$ cat src/rtl/acq_bank_scheduler.sv
// Capture sequencer for the dual-bank ADC sample buffer: arm/trigger, bank-aligned write
// gating, per-bank ready tracking, completion IRQ and overrun stall.
module acq_bank_scheduler #(
  parameter int unsigned DEPTH_LOG2 = 13,
  parameter int unsigned CNT_W      = 8
) (
  input  logic             ADC_I_clk,
  input  logic             I_rst_n,
  input  logic             CTL_I_arm,
  input  logic             CTL_I_abort,
  input  logic             CTL_I_trigMode,
  input  logic [15:0]      CTL_I_threshold,
  input  logic [CNT_W-1:0] CTL_I_numBanks,
  input  logic             ADC_I_dataValid,
  input  logic [15:0]      ADC_I_data,
  input  logic [1:0]       BF_I_bankRelease,
  output logic             O_dataValid,
  output logic [15:0]      O_data,
  output logic             O_bufRst,
  output logic [1:0]       O_bankReady,
  output logic             O_irq,
  output logic             O_irqBank,
  output logic [1:0]       O_state,
  output logic             O_overrun,
  output logic             O_done
);

  typedef enum logic [1:0] {
    StIdle    = 2'b00,
    StArmed   = 2'b01,
    StCapture = 2'b10,
    StStall   = 2'b11
  } state_e;

  localparam logic [DEPTH_LOG2-1:0] IdxLast = '1;

  state_e                state_q, state_d;
  logic [DEPTH_LOG2-1:0] idx_q, idx_d;
  logic [CNT_W-1:0]      cnt_q, cnt_d;
  logic                  bank_q, bank_d;
  logic                  comp_q, comp_d;
  logic [1:0]            ready_q, ready_d;
  logic                  ovr_q, ovr_d;
  logic                  dv_q, dv_d;
  logic [15:0]           data_q, data_d;
  logic                  irq_q, irq_d;
  logic                  irq_bank_q, irq_bank_d;
  logic                  done_q, done_d;
  logic                  buf_rst_q, buf_rst_d;
  logic                  mode_q, mode_d;
  logic [15:0]           thr_q, thr_d;
  logic [CNT_W-1:0]      nb_q, nb_d;

  logic [16:0] sample_abs;
  logic        trig_hit;
  logic        nxt_bank;

  // 17-bit magnitude so that -32768 maps to 32768 rather than overflowing.
  assign sample_abs = ADC_I_data[15] ? (17'd0 - {ADC_I_data[15], ADC_I_data})
                                     : {1'b0, ADC_I_data};
  assign trig_hit   = !mode_q || (sample_abs >= {1'b0, thr_q});
  assign nxt_bank   = ~bank_q;

  always_comb begin
    state_d    = state_q;
    idx_d      = idx_q;
    cnt_d      = cnt_q;
    bank_d     = bank_q;
    comp_d     = 1'b0;
    // Release applies first so a same-cycle completion set wins.
    ready_d    = ready_q & ~BF_I_bankRelease;
    ovr_d      = ovr_q;
    dv_d       = 1'b0;
    data_d     = data_q;
    irq_d      = 1'b0;
    irq_bank_d = irq_bank_q;
    done_d     = 1'b0;
    buf_rst_d  = 1'b0;
    mode_d     = mode_q;
    thr_d      = thr_q;
    nb_d       = nb_q;

    if (CTL_I_abort) begin
      state_d = StIdle;
    end else begin
      unique case (state_q)
        StIdle: begin
          if (CTL_I_arm) begin
            state_d   = StArmed;
            ready_d   = 2'b00;
            ovr_d     = 1'b0;
            idx_d     = '0;
            cnt_d     = '0;
            bank_d    = 1'b0;
            buf_rst_d = 1'b1;
            mode_d    = CTL_I_trigMode;
            thr_d     = CTL_I_threshold;
            nb_d      = CTL_I_numBanks;
          end
        end
        StArmed: begin
          if (ADC_I_dataValid && trig_hit) begin
            dv_d    = 1'b1;
            data_d  = ADC_I_data;
            idx_d   = DEPTH_LOG2'(1);
            state_d = StCapture;
          end
        end
        StCapture: begin
          if (comp_q) begin
            // Completion cycle: the previous write closed the current bank.
            irq_d            = 1'b1;
            irq_bank_d       = bank_q;
            ready_d[bank_q]  = 1'b1;
            cnt_d            = cnt_q + CNT_W'(1);
            if ((nb_q != '0) && (cnt_d == nb_q)) begin
              done_d  = 1'b1;
              state_d = StIdle;
            end else begin
              bank_d = nxt_bank;
              if (ready_d[nxt_bank]) begin
                state_d = StStall;
                ovr_d   = 1'b1;
              end else if (ADC_I_dataValid) begin
                dv_d   = 1'b1;
                data_d = ADC_I_data;
                idx_d  = DEPTH_LOG2'(1);
              end
            end
          end else if (ADC_I_dataValid) begin
            dv_d   = 1'b1;
            data_d = ADC_I_data;
            idx_d  = idx_q + DEPTH_LOG2'(1);
            comp_d = (idx_q == IdxLast);
          end
        end
        StStall: begin
          if (!ready_d[bank_q]) begin
            state_d = StCapture;
          end
        end
        default: state_d = StIdle;
      endcase
    end
  end

  always_ff @(posedge ADC_I_clk or negedge I_rst_n) begin
    if (!I_rst_n) begin
      state_q    <= StIdle;
      idx_q      <= '0;
      cnt_q      <= '0;
      bank_q     <= 1'b0;
      comp_q     <= 1'b0;
      ready_q    <= 2'b00;
      ovr_q      <= 1'b0;
      dv_q       <= 1'b0;
      data_q     <= '0;
      irq_q      <= 1'b0;
      irq_bank_q <= 1'b0;
      done_q     <= 1'b0;
      buf_rst_q  <= 1'b0;
      mode_q     <= 1'b0;
      thr_q      <= '0;
      nb_q       <= '0;
    end else begin
      state_q    <= state_d;
      idx_q      <= idx_d;
      cnt_q      <= cnt_d;
      bank_q     <= bank_d;
      comp_q     <= comp_d;
      ready_q    <= ready_d;
      ovr_q      <= ovr_d;
      dv_q       <= dv_d;
      data_q     <= data_d;
      irq_q      <= irq_d;
      irq_bank_q <= irq_bank_d;
      done_q     <= done_d;
      buf_rst_q  <= buf_rst_d;
      mode_q     <= mode_d;
      thr_q      <= thr_d;
      nb_q       <= nb_d;
    end
  end

  assign O_dataValid = dv_q;
  assign O_data      = data_q;
  assign O_bufRst    = buf_rst_q;
  assign O_bankReady = ready_q;
  assign O_irq       = irq_q;
  assign O_irqBank   = irq_bank_q;
  assign O_state     = state_q;
  assign O_overrun   = ovr_q;
  assign O_done      = done_q;

endmodule

$ cat config.mk
export PLATFORM = asap7
export DESIGN_NAME = acq_bank_scheduler
export DESIGN_NICKNAME = d
export VERILOG_FILES = /design/src/rtl/acq_bank_scheduler.sv
export SDC_FILE = /design/constraint.sdc
export NUM_CORES = 1
export LEC_CHECK = 0
export ABC_CLOCK_PERIOD_IN_PS = 385
export BUFFER_PORTS_ARGS = -buffer_cell BUFx2_ASAP7_75t_R
export CORE_ASPECT_RATIO = 1.5
export CORE_MARGIN = 2.5
export CORE_UTILIZATION = 50
export CORNER = BC
export DETAILED_ROUTE_END_ITERATION = 6
export PLACE_DENSITY = 0.73
export SYNTH_ARGS = -nofsm -noshare
export SYNTH_HDL_FRONTEND = slang
export SYNTH_SLANG_ARGS = --single-unit
$ cat constraint.sdc
# times in ps, capacitances in fF
create_clock -name ADC_I_clk -period 385 [get_ports ADC_I_clk]
set_input_delay 38.5 -clock ADC_I_clk [delete_from_list [all_inputs] [get_ports ADC_I_clk]]
set_output_delay 38.5 -clock ADC_I_clk [all_outputs]
set_load 0.5 [all_outputs]
Yosys cells after proc, flatten, opt, wreduce, memory -nomap -nowiden
Cells that the tools add are included.
{"block": "totals", "register_bits": 74, "word_cells": 130}
{"block": "op_classes", "add_sub_neg": 3, "order_cmp": 4, "eq_ne": 19, "muxes": 65, "n_bitwise": 5, "reduce_logical": 18}
{"op": "13-bit 2-to-1 mux", "n": 7}
{"op": "16-bit 2-to-1 mux", "n": 5}
{"op": "13-bit case mux with 3 select lines", "n": 1}
{"op": "16-bit case mux with 2 select lines", "n": 1}
{"op": "1-bit 2-to-1 mux", "n": 31}
{"op": "3-bit != test (second input constant)", "n": 7}
{"op": "2-bit 2-to-1 mux", "n": 10}
{"op": "17-bit by 16-bit >= comparator with 1-bit output", "n": 1}
{"op": "17-bit 2-to-1 mux", "n": 1}
{"op": "1-bit by 16-bit subtractor with 17-bit output (first input constant)", "n": 1}
{"op": "8-bit 2-to-1 mux", "n": 2}
{"op": "8-bit case mux with 2 select lines", "n": 1}
{"op": "5-bit AND reduction", "n": 3}
{"op": "13-bit by 1-bit adder with 13-bit output (second input constant)", "n": 1}
{"op": "13-bit == test (second input constant)", "n": 1}
{"op": "2-bit != test (second input constant)", "n": 5}
{"op": "8-bit by 1-bit adder with 8-bit output (second input constant)", "n": 1}
{"op": "8-bit == test", "n": 1}
{"op": "4-bit != test (second input constant)", "n": 2}
{"op": "2-bit case mux with 4 select lines", "n": 1}
{"op": "8-bit AND reduction", "n": 1}
{"op": "8-bit nonzero test", "n": 1}
{"op": "1-bit case mux with 2 select lines", "n": 3}
{"op": "3-bit AND reduction", "n": 2}
{"op": "other kinds (18)", "n": 24}

Logic depth before layout (Yosys ltp)
Gate-level depths: netlist of the first run.
{"block": "depth", "ltp_word": 12, "depth_mapped": 14}

Worst setup path before layout of the first run
OpenSTA, ideal clock, no wires.
{"block": "synth_timing", "kind": "input to register", "from": "input port ADC_I_data[4]", "to": "register data_q[11], in the netlist O_data[11]", "setup_time_ps": 14.6, "arrival_ps": 322.3, "slack_ps": 48.1, "path_stages": 13, "cell_sequence": "BUFx3 -> OR4x1 -> OA31x2 -> XOR2x2 -> XOR2x2 -> AND5x1 -> AND4x1 -> OA31x2 -> OA211x2 -> BUFx6f -> BUFx4f -> AND3x1 -> AO21x2"}
{"block": "synth_between", "elab_chain_cells": 7}
{"element": "start: declaration", "line_no": "15", "text": "input logic [15:0] ADC_I_data,"}
{"element": "1-bit by 16-bit subtractor with 17-bit output", "line_no": "59", "text": "assign sample_abs = ADC_I_data[15] ? (17'd0 - {ADC_I_data[15], ADC_I_data})"}
{"element": "17-bit 2-to-1 mux (*)", "line_no": "59"}
{"element": "17-bit by 16-bit >= comparator with 1-bit output (*)", "line_no": "61", "text": "assign trig_hit = !mode_q || (sample_abs >= {1'b0, thr_q});"}
{"element": "1-bit logical OR (*)", "line_no": "61"}
{"element": "1-bit logical AND (*)", "line_no": "102", "text": "if (ADC_I_dataValid && trig_hit) begin"}
{"element": "2-bit != test (no source line) (*)"}
{"element": "5-bit AND reduction (no source line) (*)"}
{"element": "end signal: assignment", "line_no": "174", "text": "data_q <= data_d;"}
{"element": "end: declaration", "line_no": "45", "text": "logic [15:0] data_q, data_d;"}
Every way passes the cells marked *; elsewhere a longest branch is shown, timed or not.
A chain may end at the register's enable or synchronous reset.

Worst setup path in the final report of the first run
{"block": "layout_timing", "from": "register cnt_q[4]", "to": "register data_q[5], in the netlist O_data[5]"}
{"block": "layout_between", "elab_chain_cells": 5}
{"element": "start: declaration", "line_no": "39", "text": "logic [CNT_W-1:0] cnt_q, cnt_d;"}
{"element": "start signal: assignment", "line_no": "168", "text": "cnt_q <= cnt_d;"}
{"element": "8-bit by 1-bit adder with 8-bit output", "line_no": "115", "text": "cnt_d = cnt_q + CNT_W'(1);"}
{"element": "8-bit == test", "line_no": "116", "text": "if ((nb_q != '0) && (cnt_d == nb_q)) begin"}
{"element": "1-bit logical AND", "line_no": "116"}
{"element": "3-bit != test (no source line)"}
{"element": "5-bit AND reduction (no source line)"}
No other way between the ends.

==> impl_metrics.toml, run 1 <==
[run_status]
outcome = "finished, final reports clean"

[floorplanning]
rows = 53
die_h_um = 19.60
die_x_um = 14.73
core_area_um2 = 138.3
ioPinCount = 74
dieArea_um2 = 288.6
initial_utilization_pct = 51.34

[global_routing]
overflow = 0
globalRouteTotalUtil_pct = 6.464
use_m2_pct = 12.34
grt_max_degree = 51
gr-usage-m4_pct = 3.164
grt_first_pass_wirelength_mm = 2.428
first_global_vias = 4840
top_usage_layer = "M3"
groute.layer.m3.usage_pct = 13.74

[setup_path]
crit_type = "reg2reg"
critical_path.max_stage_delay_ps = 56
cp_max_fo = 16
crit_chain = "OR5x1 > NOR2x1 > XNOR2x2 > AO21x1 > AND5x1 > NOR2x1 > OA211x2 > AO21x1 > BUFx3 > AND3x1 > AO21x2"
startpoint_type = "flip-flop"
crit_family = "simple AND/OR/NAND/NOR gates"
worst_ep_arrival_time_ps = 381
slowest_stage = "DFFASRHQNx1"
path_buf_inv = 1
required_ps = 428
crit_path_end_kind = "flip-flop"

[timing]
setup-tns-final_ps = 0
hold_slack_ps = 1.754
final_min_period_over_clock_period_pct = 87.80
drv_slew = 0
slew_headroom_pct = 40.61
hold_viol = 0
clock_skew_ps = 4.378
post-route-min-period_ps = 338.0
timing.fmax_ghz = 2.958
worst_slew_pin_slew_ps = 190.1
rsz0062_at_grt = "no"
finalSetupViolCount = 0

[cts]
cts_root_buf = "BUFx4"
cts.path.max_buffers = 2
cts-buffers-inserted = 9
cts.sinks = 74
clk_pin_slew_worst_paths_ps = 21
cts_tree = "built"
ctsResizeCount = 0
h-tree-depth = 3
clk-insertion-delay-late_ps = 49

[finish]
nNetsFinal = 721
num_antenna_cells = 0
drive_gt1_share_pct = 34.07
syn_to_final_growth_pct = 17.49
finalNonFillerCells = 784

[synthesis]
yosysMostFrequentCell = "DFFASRHQNx1"
synthArstFlopShare_pct = 100.0
synth-main-ff-cell = "DFFASRHQNx1"
synth_area_um2 = 71.02
synth_top_cell_by_area = "DFFASRHQNx1"
synth_top_area_share_pct = 39.50
synth_area_leaders = "DFFASRHQNx1, AO21x1, NOR2x1"
synth.yosys.warnings = 1
syn_area_per_cell_um2 = 0.1355
synth_comb_area_leader = "compound AO/OA/AOI/OAI gates"
synth_compound_area_share_pct = 22.85
synth_fa_ha_area_share_pct = 0.3695
yosysUniqueCellTypes = 38
yosys.area_share.simple_pct = 22.15
netlist_instances = 524
ys_seq_area_share_pct = 39.50
synth-xor-area-share_pct = 7.678
synth_top_cells_by_count = "DFFASRHQNx1, INVx1, AO21x1"
ys_ff_latch = 74

[detailed_routing]
wl_per_cell_um = 1.949
ant_nets = 0
wl_mm = 1.528
drt_iter0_drc = 111
avgViaCountPerCell = 6.537
drcViolationCount = 0
routed-via-count = 5125
drt_pre_antenna_iters = 4

[place]
finalWeightedCongestion = 0.5547
dp_cells = 759
dp_hpwl_mm = 1.226
io_buffers = 73

[power_and_ir_drop]
power.density_nw_per_um2 = 15430
p_leak_uw = 0.04175
peakVddDrop_mv = 4.366
p_total_uw = 1287

[job]
max-cap-violations = 0

[worst_hold_path]
hold_class = "in2reg"
sequential cells by signal, indices dropped and copies added (netlist names), 2 cells and up:
signal       flops
O_bankReady      2
O_data          16
O_state          2
cnt_q            8
idx_q           13
nb_q             8
thr_q           16
path summary, 6_finish.rpt:
| check | slack [ps] | endpoint | depth (start not counted) | startpoint |
|---|---|---|---|---|
| worst min register to register | 41 | idx_q[4]$_DFFE_PN0P_ | 1 | idx_q[4]$_DFFE_PN0P_ |
| worst max register to register | 47 | O_data[5]$_DFFE_PN0P_ | 11 | cnt_q[4]$_DFFE_PN0P_ |
| min in group asynchronous | 10 | cnt_q[6]$_DFFE_PN0P_ | 1 | I_rst_n |
| worst max-delay path | 47 | O_data[5]$_DFFE_PN0P_ | 11 | cnt_q[4]$_DFFE_PN0P_ |
| max in group asynchronous | 289 | thr_q[4]$_DFFE_PN0P_ | 2 | I_rst_n |
| worst min-delay path | 2 | thr_q[13]$_DFFE_PN0P_ | 2 | CTL_I_threshold[13] |
per-stage QoR:
| stage | utilization (%) | cell area [um^2] | setup WS (ps) |
|---|---|---|---|
| after floorplan | - | 74.21 | 48.09 |
| after global placement | 58.67 | 81.15 | 29.97 |
| after detailed placement | 58.67 | 81.15 | 26.07 |
| after CTS | 59.85 | 82.79 | 48.89 |
| after global routing | 60.32 | 83.44 | 39.97 |
| final | 60.32 | 83.44 | 46.97 |
where the power goes:
| part | switching [uW] | internal, uW |
|---|---|---|
| clock | 112 | 82.2 |
| combinational | 292 | 335 |
| sequential | 93.4 | 372 |
area by class of cell:
| cell class | instances | area [um^2] |
|---|---|---|
| clock inverter | 6 | 0.4811 |
| clock buffer | 10 | 1.152 |
| timing repair buffer | 91 | 6.765 |
| fill | 785 | 54.88 |
| sequential | 74 | 28.05 |
| tie | 74 | 3.237 |
| inverter | 68 | 2.989 |
| multi-input combinational | 355 | 37.67 |
| tap | 106 | 3.091 |
cells by family (layout without fill, tap and decap cells):
logic type | count (synthesis) | in the layout
AND/OR/NAND/NOR | 170 | 170
AO/OA/AOI/OAI | 149 | 149
buffers and inverters | 94 | 175
flip-flops | 74 | 74
XOR/XNOR | 34 | 34
adder cells (fa/ha/maj) | 2 | 2
other | 1 | 74
cells in the final DEF (no fill, tap or decap), drive strengths merged, types with 6 or more instances in the layout:
master	instances
XOR2	16
NOR2	34
OA21	24
AOI211	6
XNOR2	18
OR4	10
OR2	14
OA211	7
AND3	32
AOI21	9
DFFASRHQN	74
NAND2	18
INV	74
AND2	23
OR3	21
OAI21	13
AND4	8
TIEHI	74
BUF	101
AO21	73
per-layer routing:
layer	share of wire (%)	wire length, um	vias up
M5	4.8	74	0
M7	0	0	-
M2	32	495	2811
M1	-	-	2004
M6	0	0	0
M4	11	161	46
M3	52	796	264
timing repair:
item,CTS,global route
hold endpoints to repair,0,9
setup buffers,0,0
hold buffers,0,9
setup endpoints to repair,0,0
(Power assumes the default switching activity.)
==> run 2, diff against run 1 <==
--- a/config.mk
+++ b/config.mk
@@ -11,6 +11,7 @@
 export CORE_MARGIN = 2.5
 export CORE_UTILIZATION = 50
 export CORNER = BC
+export CTS_BUF_LIST = BUFx8_ASAP7_75t_R
 export DETAILED_ROUTE_END_ITERATION = 6
 export PLACE_DENSITY = 0.73
 export SYNTH_ARGS = -nofsm -noshare
==> impl_metrics.toml, run 2 (same netlist as run 1, synthesis figures left out) <==
[floorplanning]
initial_utilization_pct = 51.34
dieArea_um2 = 288.6
die_h_um = 19.60
core_area_um2 = 138.3
ioPinCount = 74
rows = 53
die_x_um = 14.73

[setup_path]
slowest_stage = "DFFASRHQNx1"
rr_worst_depth = 11
critical_path.max_stage_delay_ps = 54
cp_num_cells = 11
cp_max_fo = 16
path_buf_inv = 1
crit_chain = "OR5x1 > NOR2x1 > XNOR2x2 > AO21x1 > AND5x1 > NOR2x1 > OA211x2 > AO21x1 > BUFx3 > AND3x1 > AO21x2"
crit_family = "simple AND/OR/NAND/NOR gates"
required_ps = 421
startpoint_type = "flip-flop"
crit_type = "reg2reg"
crit_path_end_kind = "flip-flop"
worst_ep_arrival_time_ps = 372

[timing]
clock_skew_ps = 3.246
timing.fmax_ghz = 2.974
post-route-min-period_ps = 336.2
final_min_period_over_clock_period_pct = 87.33
finalSetupViolCount = 0
worst_slew_pin_slew_ps = 181.9
slew_headroom_pct = 43.17
drv_slew = 0
setup-tns-final_ps = 0
rsz0062_at_grt = "no"
fin_ws_ps = 48.77
hold_viol = 0

[cts]
ctsHoldBuffers = 0
cts_root_buf = "BUFx8"
ctsResizeCount = 0
clk-insertion-delay-late_ps = 41
cts.path.max_buffers = 2
cts.sinks = 74
cts-buffers-inserted = 9
cts_tree = "built"
h-tree-depth = 3
clk_pin_slew_worst_paths_ps = 13
postCtsSetupBuffers = 0

[detailed_routing]
wl_mm = 1.525
wl_per_cell_um = 1.968
drcViolationCount = 0
ant_nets = 0
drt_iter0_drc = 115
avgViaCountPerCell = 6.596
drt_pre_antenna_iters = 4
routed-via-count = 5112

[worst_hold_path]
whs_path_depth = 2
hold_class = "in2reg"

[global_routing]
grt_max_degree = 51
globalRouteTotalUtil_pct = 6.471
grt_first_pass_wirelength_mm = 2.428
overflow = 0
first_global_vias = 4844

[place]
place_ws_ps = 26.07
finalWeightedCongestion = 0.5547
placed_cell_area_um2 = 81.15
io_buffers = 73
dp_hpwl_mm = 1.226

[finish]
design_area_um2 = 83.27
fin_util_pct = 60.20
num_antenna_cells = 0
nNetsFinal = 712
layout_common_cells = "DFFASRHQNx1, TIEHIx1, BUFx2"
drive_gt1_share_pct = 33.18
syn_to_final_growth_pct = 17.25
num-fill-cells = 784

[power_and_ir_drop]
p_leak_uw = 0.04185
peakVddDrop_mv = 4.076
power.density_nw_per_um2 = 15900

[run_status]
outcome = "finished, final reports clean"

[job]
max-cap-violations = 0
==> run 2: power breakdown <==
group          leakage, uW  switching [uW]  internal (uW)  total, uW
Combinational       0.0321             291            333        625
Clock              0.00174             117            115        232
Sequential         0.00804            93.0            374        467
Total               0.0418             501            822       1320
==> run 2: final cells by class <==
| class | count | area, um^2 | area share, % |
|---|---|---|---|
| multi-input combinational | 355 | 37.67 | 45.25 |
| sequential | 74 | 28.05 | 33.69 |
| timing repair buffer | 82 | 6.109 | 7.337 |
| tie | 74 | 3.237 | 3.887 |
| tap | 106 | 3.091 | 3.712 |
| inverter | 68 | 2.989 | 3.590 |
| clock buffer | 9 | 1.575 | 1.891 |
| clock inverter | 7 | 0.5395 | 0.6479 |
==> run 2: stage by stage <==
step	total power, uW	hold slack (ps)	std cells
finish	1324	8.753	775
global route	1373	7.067	775
CTS	1329	7.526	775
detailed placement	1100	41.01	759
global placement	1089	40.08	759
floorplan	992.3	21.60	597
==> run 2: worst paths after layout <==
path                                    endpoint                 start  slack [ps]
max                        O_data[5]$_DFFE_PN0P_  cnt_q[4]$_DFFE_PN0P_          49
min                          nb_q[4]$_DFFE_PN0P_     CTL_I_numBanks[4]           9
max reg2reg                O_data[5]$_DFFE_PN0P_  cnt_q[4]$_DFFE_PN0P_          49
min reg2reg                 idx_q[4]$_DFFE_PN0P_  idx_q[4]$_DFFE_PN0P_          42
max in group asynchronous   thr_q[4]$_DFFE_PN0P_               I_rst_n         281
min in group asynchronous   cnt_q[6]$_DFFE_PN0P_               I_rst_n          22
==> run 2: per-layer routing <==
metal | routed length, um | GRT usage (%) | part of all wire, % | vias up
M7 | 0 | 0 | 0 | -
M6 | 0 | 0 | 0 | 0
M5 | 72 | 2.116 | 4.7 | 0
M4 | 163 | 3.330 | 11 | 53
M3 | 792 | 13.69 | 52 | 260
M2 | 496 | 12.32 | 33 | 2813
M1 | - | - | - | 1986
==> run 2: worst reg2reg max path: cells and delay by family, from the launching register on <==
family / cells / stage delay, ps
XOR/XNOR: 1 / 26
AND/OR/NAND/NOR: 5 / 146
flip-flops: 1 / 54
AO/OA/AOI/OAI: 4 / 80
buffers and inverters: 1 / 26
==> run 3, diff against run 2 <==
==> constraint.sdc (replaced) <==
# times in ps, capacitances in fF
create_clock -name ADC_I_clk -period 385 [get_ports ADC_I_clk]
set_input_delay 115.5 -clock ADC_I_clk [delete_from_list [all_inputs] [get_ports ADC_I_clk]]
set_output_delay 115.5 -clock ADC_I_clk [all_outputs]
set_load 0.5 [all_outputs]
==> impl_metrics.toml, run 3 (same netlist as run 1, synthesis figures left out) <==
[run_status]
outcome = "finished, final reports clean"

[floorplanning]
core_area_um2 = 138.3
dieArea_um2 = 288.6
ioPinCount = 74
rows = 53
initial_utilization_pct = 51.34
die_x_um = 14.73
die_h_um = 19.60

[finish]
syn_to_final_growth_pct = 21.47
num-fill-cells = 778
register_area_um2 = 28.05
drive_gt1_share_pct = 36.14
layout_common_cells = "DFFASRHQNx1, TIEHIx1, BUFx2"
nNetsFinal = 743
finalNonFillerCells = 806
multi_input_area_um2 = 37.67
num_antenna_cells = 0

[timing]
slew_headroom_pct = 45.62
drv_slew = 0
finalSetupViolCount = 0
final_min_period_over_clock_period_pct = 98.65
clock_skew_ps = 3.645
timing.fmax_ghz = 2.633
rsz0062_at_grt = "no"
hold_viol = 0
post-route-min-period_ps = 379.8
worst_slew_pin_slew_ps = 174.0

[job]
max-cap-violations = 0

[setup_path]
required_ps = 411
crit_path_end_kind = "flip-flop"
crit_type = "in2reg"
path_buf_inv = 2
crit_chain = "BUFx2 > OR4x2 > OA31x2 > XOR2x2 > XOR2x2 > OA211x2 > OA211x2 > OA31x2 > OA211x2 > BUFx6f > NAND2x2 > AO21x2"
crit_family = "compound AO/OA/AOI/OAI gates"
worst_ep_arrival_time_ps = 406
slowest_stage = "OR4x2"
startpoint_type = "primary input"
cp_max_fo = 18
crit_top_cell = "OA211x2"
critical_path.max_stage_delay_ps = 41

[power_and_ir_drop]
pwr-share-comb_pct = 48.0
p_leak_uw = 0.04438
peakVddDrop_mv = 3.987
switching_share_pct = 37.55
power.density_nw_per_um2 = 15530
p_seq_share_pct = 34.9
power_report.internal_total_uw = 836.9
p_total_uw = 1340
switchingPower_uw = 503.2
pwr-share-clk_pct = 17.2

[detailed_routing]
avgViaCountPerCell = 6.376
routed-via-count = 5139
drcViolationCount = 0
wl_mm = 1.521
wl_per_cell_um = 1.887
drt_pre_antenna_iters = 4
ant_nets = 0
drt_iter0_drc = 119

[cts]
cts_tree = "built"
ctsHoldBuffers = 0
postCtsSetupBuffers = 0
clk-insertion-delay-late_ps = 42
cts_root_buf = "BUFx8"
cts.path.max_buffers = 2
cts-buffers-inserted = 9
clk_pin_slew_worst_paths_ps = 12
h-tree-depth = 3
ctsResizeCount = 0
cts.sinks = 74

[global_routing]
grt_first_pass_wirelength_mm = 2.399
overflow = 0
grt_max_degree = 49
first_global_vias = 4978
globalRouteTotalUtil_pct = 6.360

[place]
dp_hpwl_mm = 1.240
finalWeightedCongestion = 0.5549
dp_cells = 790
io_buffers = 73

[worst_hold_path]
hold_class = "reg2reg"
## run 3: cell count changes in the layout (fill, tap and decap cells not counted)
cell / delta
INVx3: +1
INVx4: -2
BUFx6f: +5
BUFx3: +26
INVx5: +1
## run 3: worst paths after layout
check | from | depth (start not counted) | slack, ps | end
max | ADC_I_data[0] | 12 | 5 | O_data[5]$_DFFE_PN0P_
min | idx_q[1]$_DFFE_PN0P_ | 1 | 41 | idx_q[1]$_DFFE_PN0P_
max reg2reg | cnt_q[4]$_DFFE_PN0P_ | 11 | 45 | O_data[11]$_DFFE_PN0P_
min reg2reg | idx_q[1]$_DFFE_PN0P_ | 1 | 41 | idx_q[1]$_DFFE_PN0P_
max in group asynchronous | I_rst_n | 2 | 214 | thr_q[1]$_DFFE_PN0P_
min in group asynchronous | I_rst_n | 1 | 99 | cnt_q[7]$_DFFE_PN0P_
## run 3: per-layer routing
metal  up-vias  global-route usage, %  wire [um]
M1        2048                      -          -
M2        2815                  11.22        490
M3         227                  14.58        833
M4          49                  2.736        130
M5           0                  2.075         66
M6           0                      0          0
M7           -                      0          0
## run 3: final cells by class
class | instances | area share, %
tap | 106 | 3.583
clock inverter | 7 | 0.6253
timing repair buffer | 113 | 10.56
multi-input combinational | 355 | 43.67
inverter | 68 | 3.465
sequential | 74 | 32.52
tie | 74 | 3.752
clock buffer | 9 | 1.825
## run 3: power by group through the flow
stage / Clock (uW) / Sequential, uW / Combinational, uW
final: 230 / 467 / 643
after floorplan: 0 / 448 / 547
after global placement: 0 / 472 / 633
after global routing: 241 / 474 / 671
after detailed placement: 0 / 474 / 642
after CTS: 231 / 469 / 645
## run 3: through the flow
step / hold slack, ps / setup TNS [ps] / setup WS, ps / util, % / area [um^2]
after CTS: 41.03 / 0 / 8.222 / 62.37 / 86.27
final: 41.42 / 0 / 5.210 / 62.37 / 86.27
after global placement: 40.10 / -742.0 / -31.63 / 60.84 / 84.16
after detailed placement: 40.82 / -803.8 / -34.07 / 60.84 / 84.16
after global routing: 42.05 / 0 / 2.013 / 62.37 / 86.27
after floorplan: 39.15 / -200.7 / -17.29 / - / 74.33
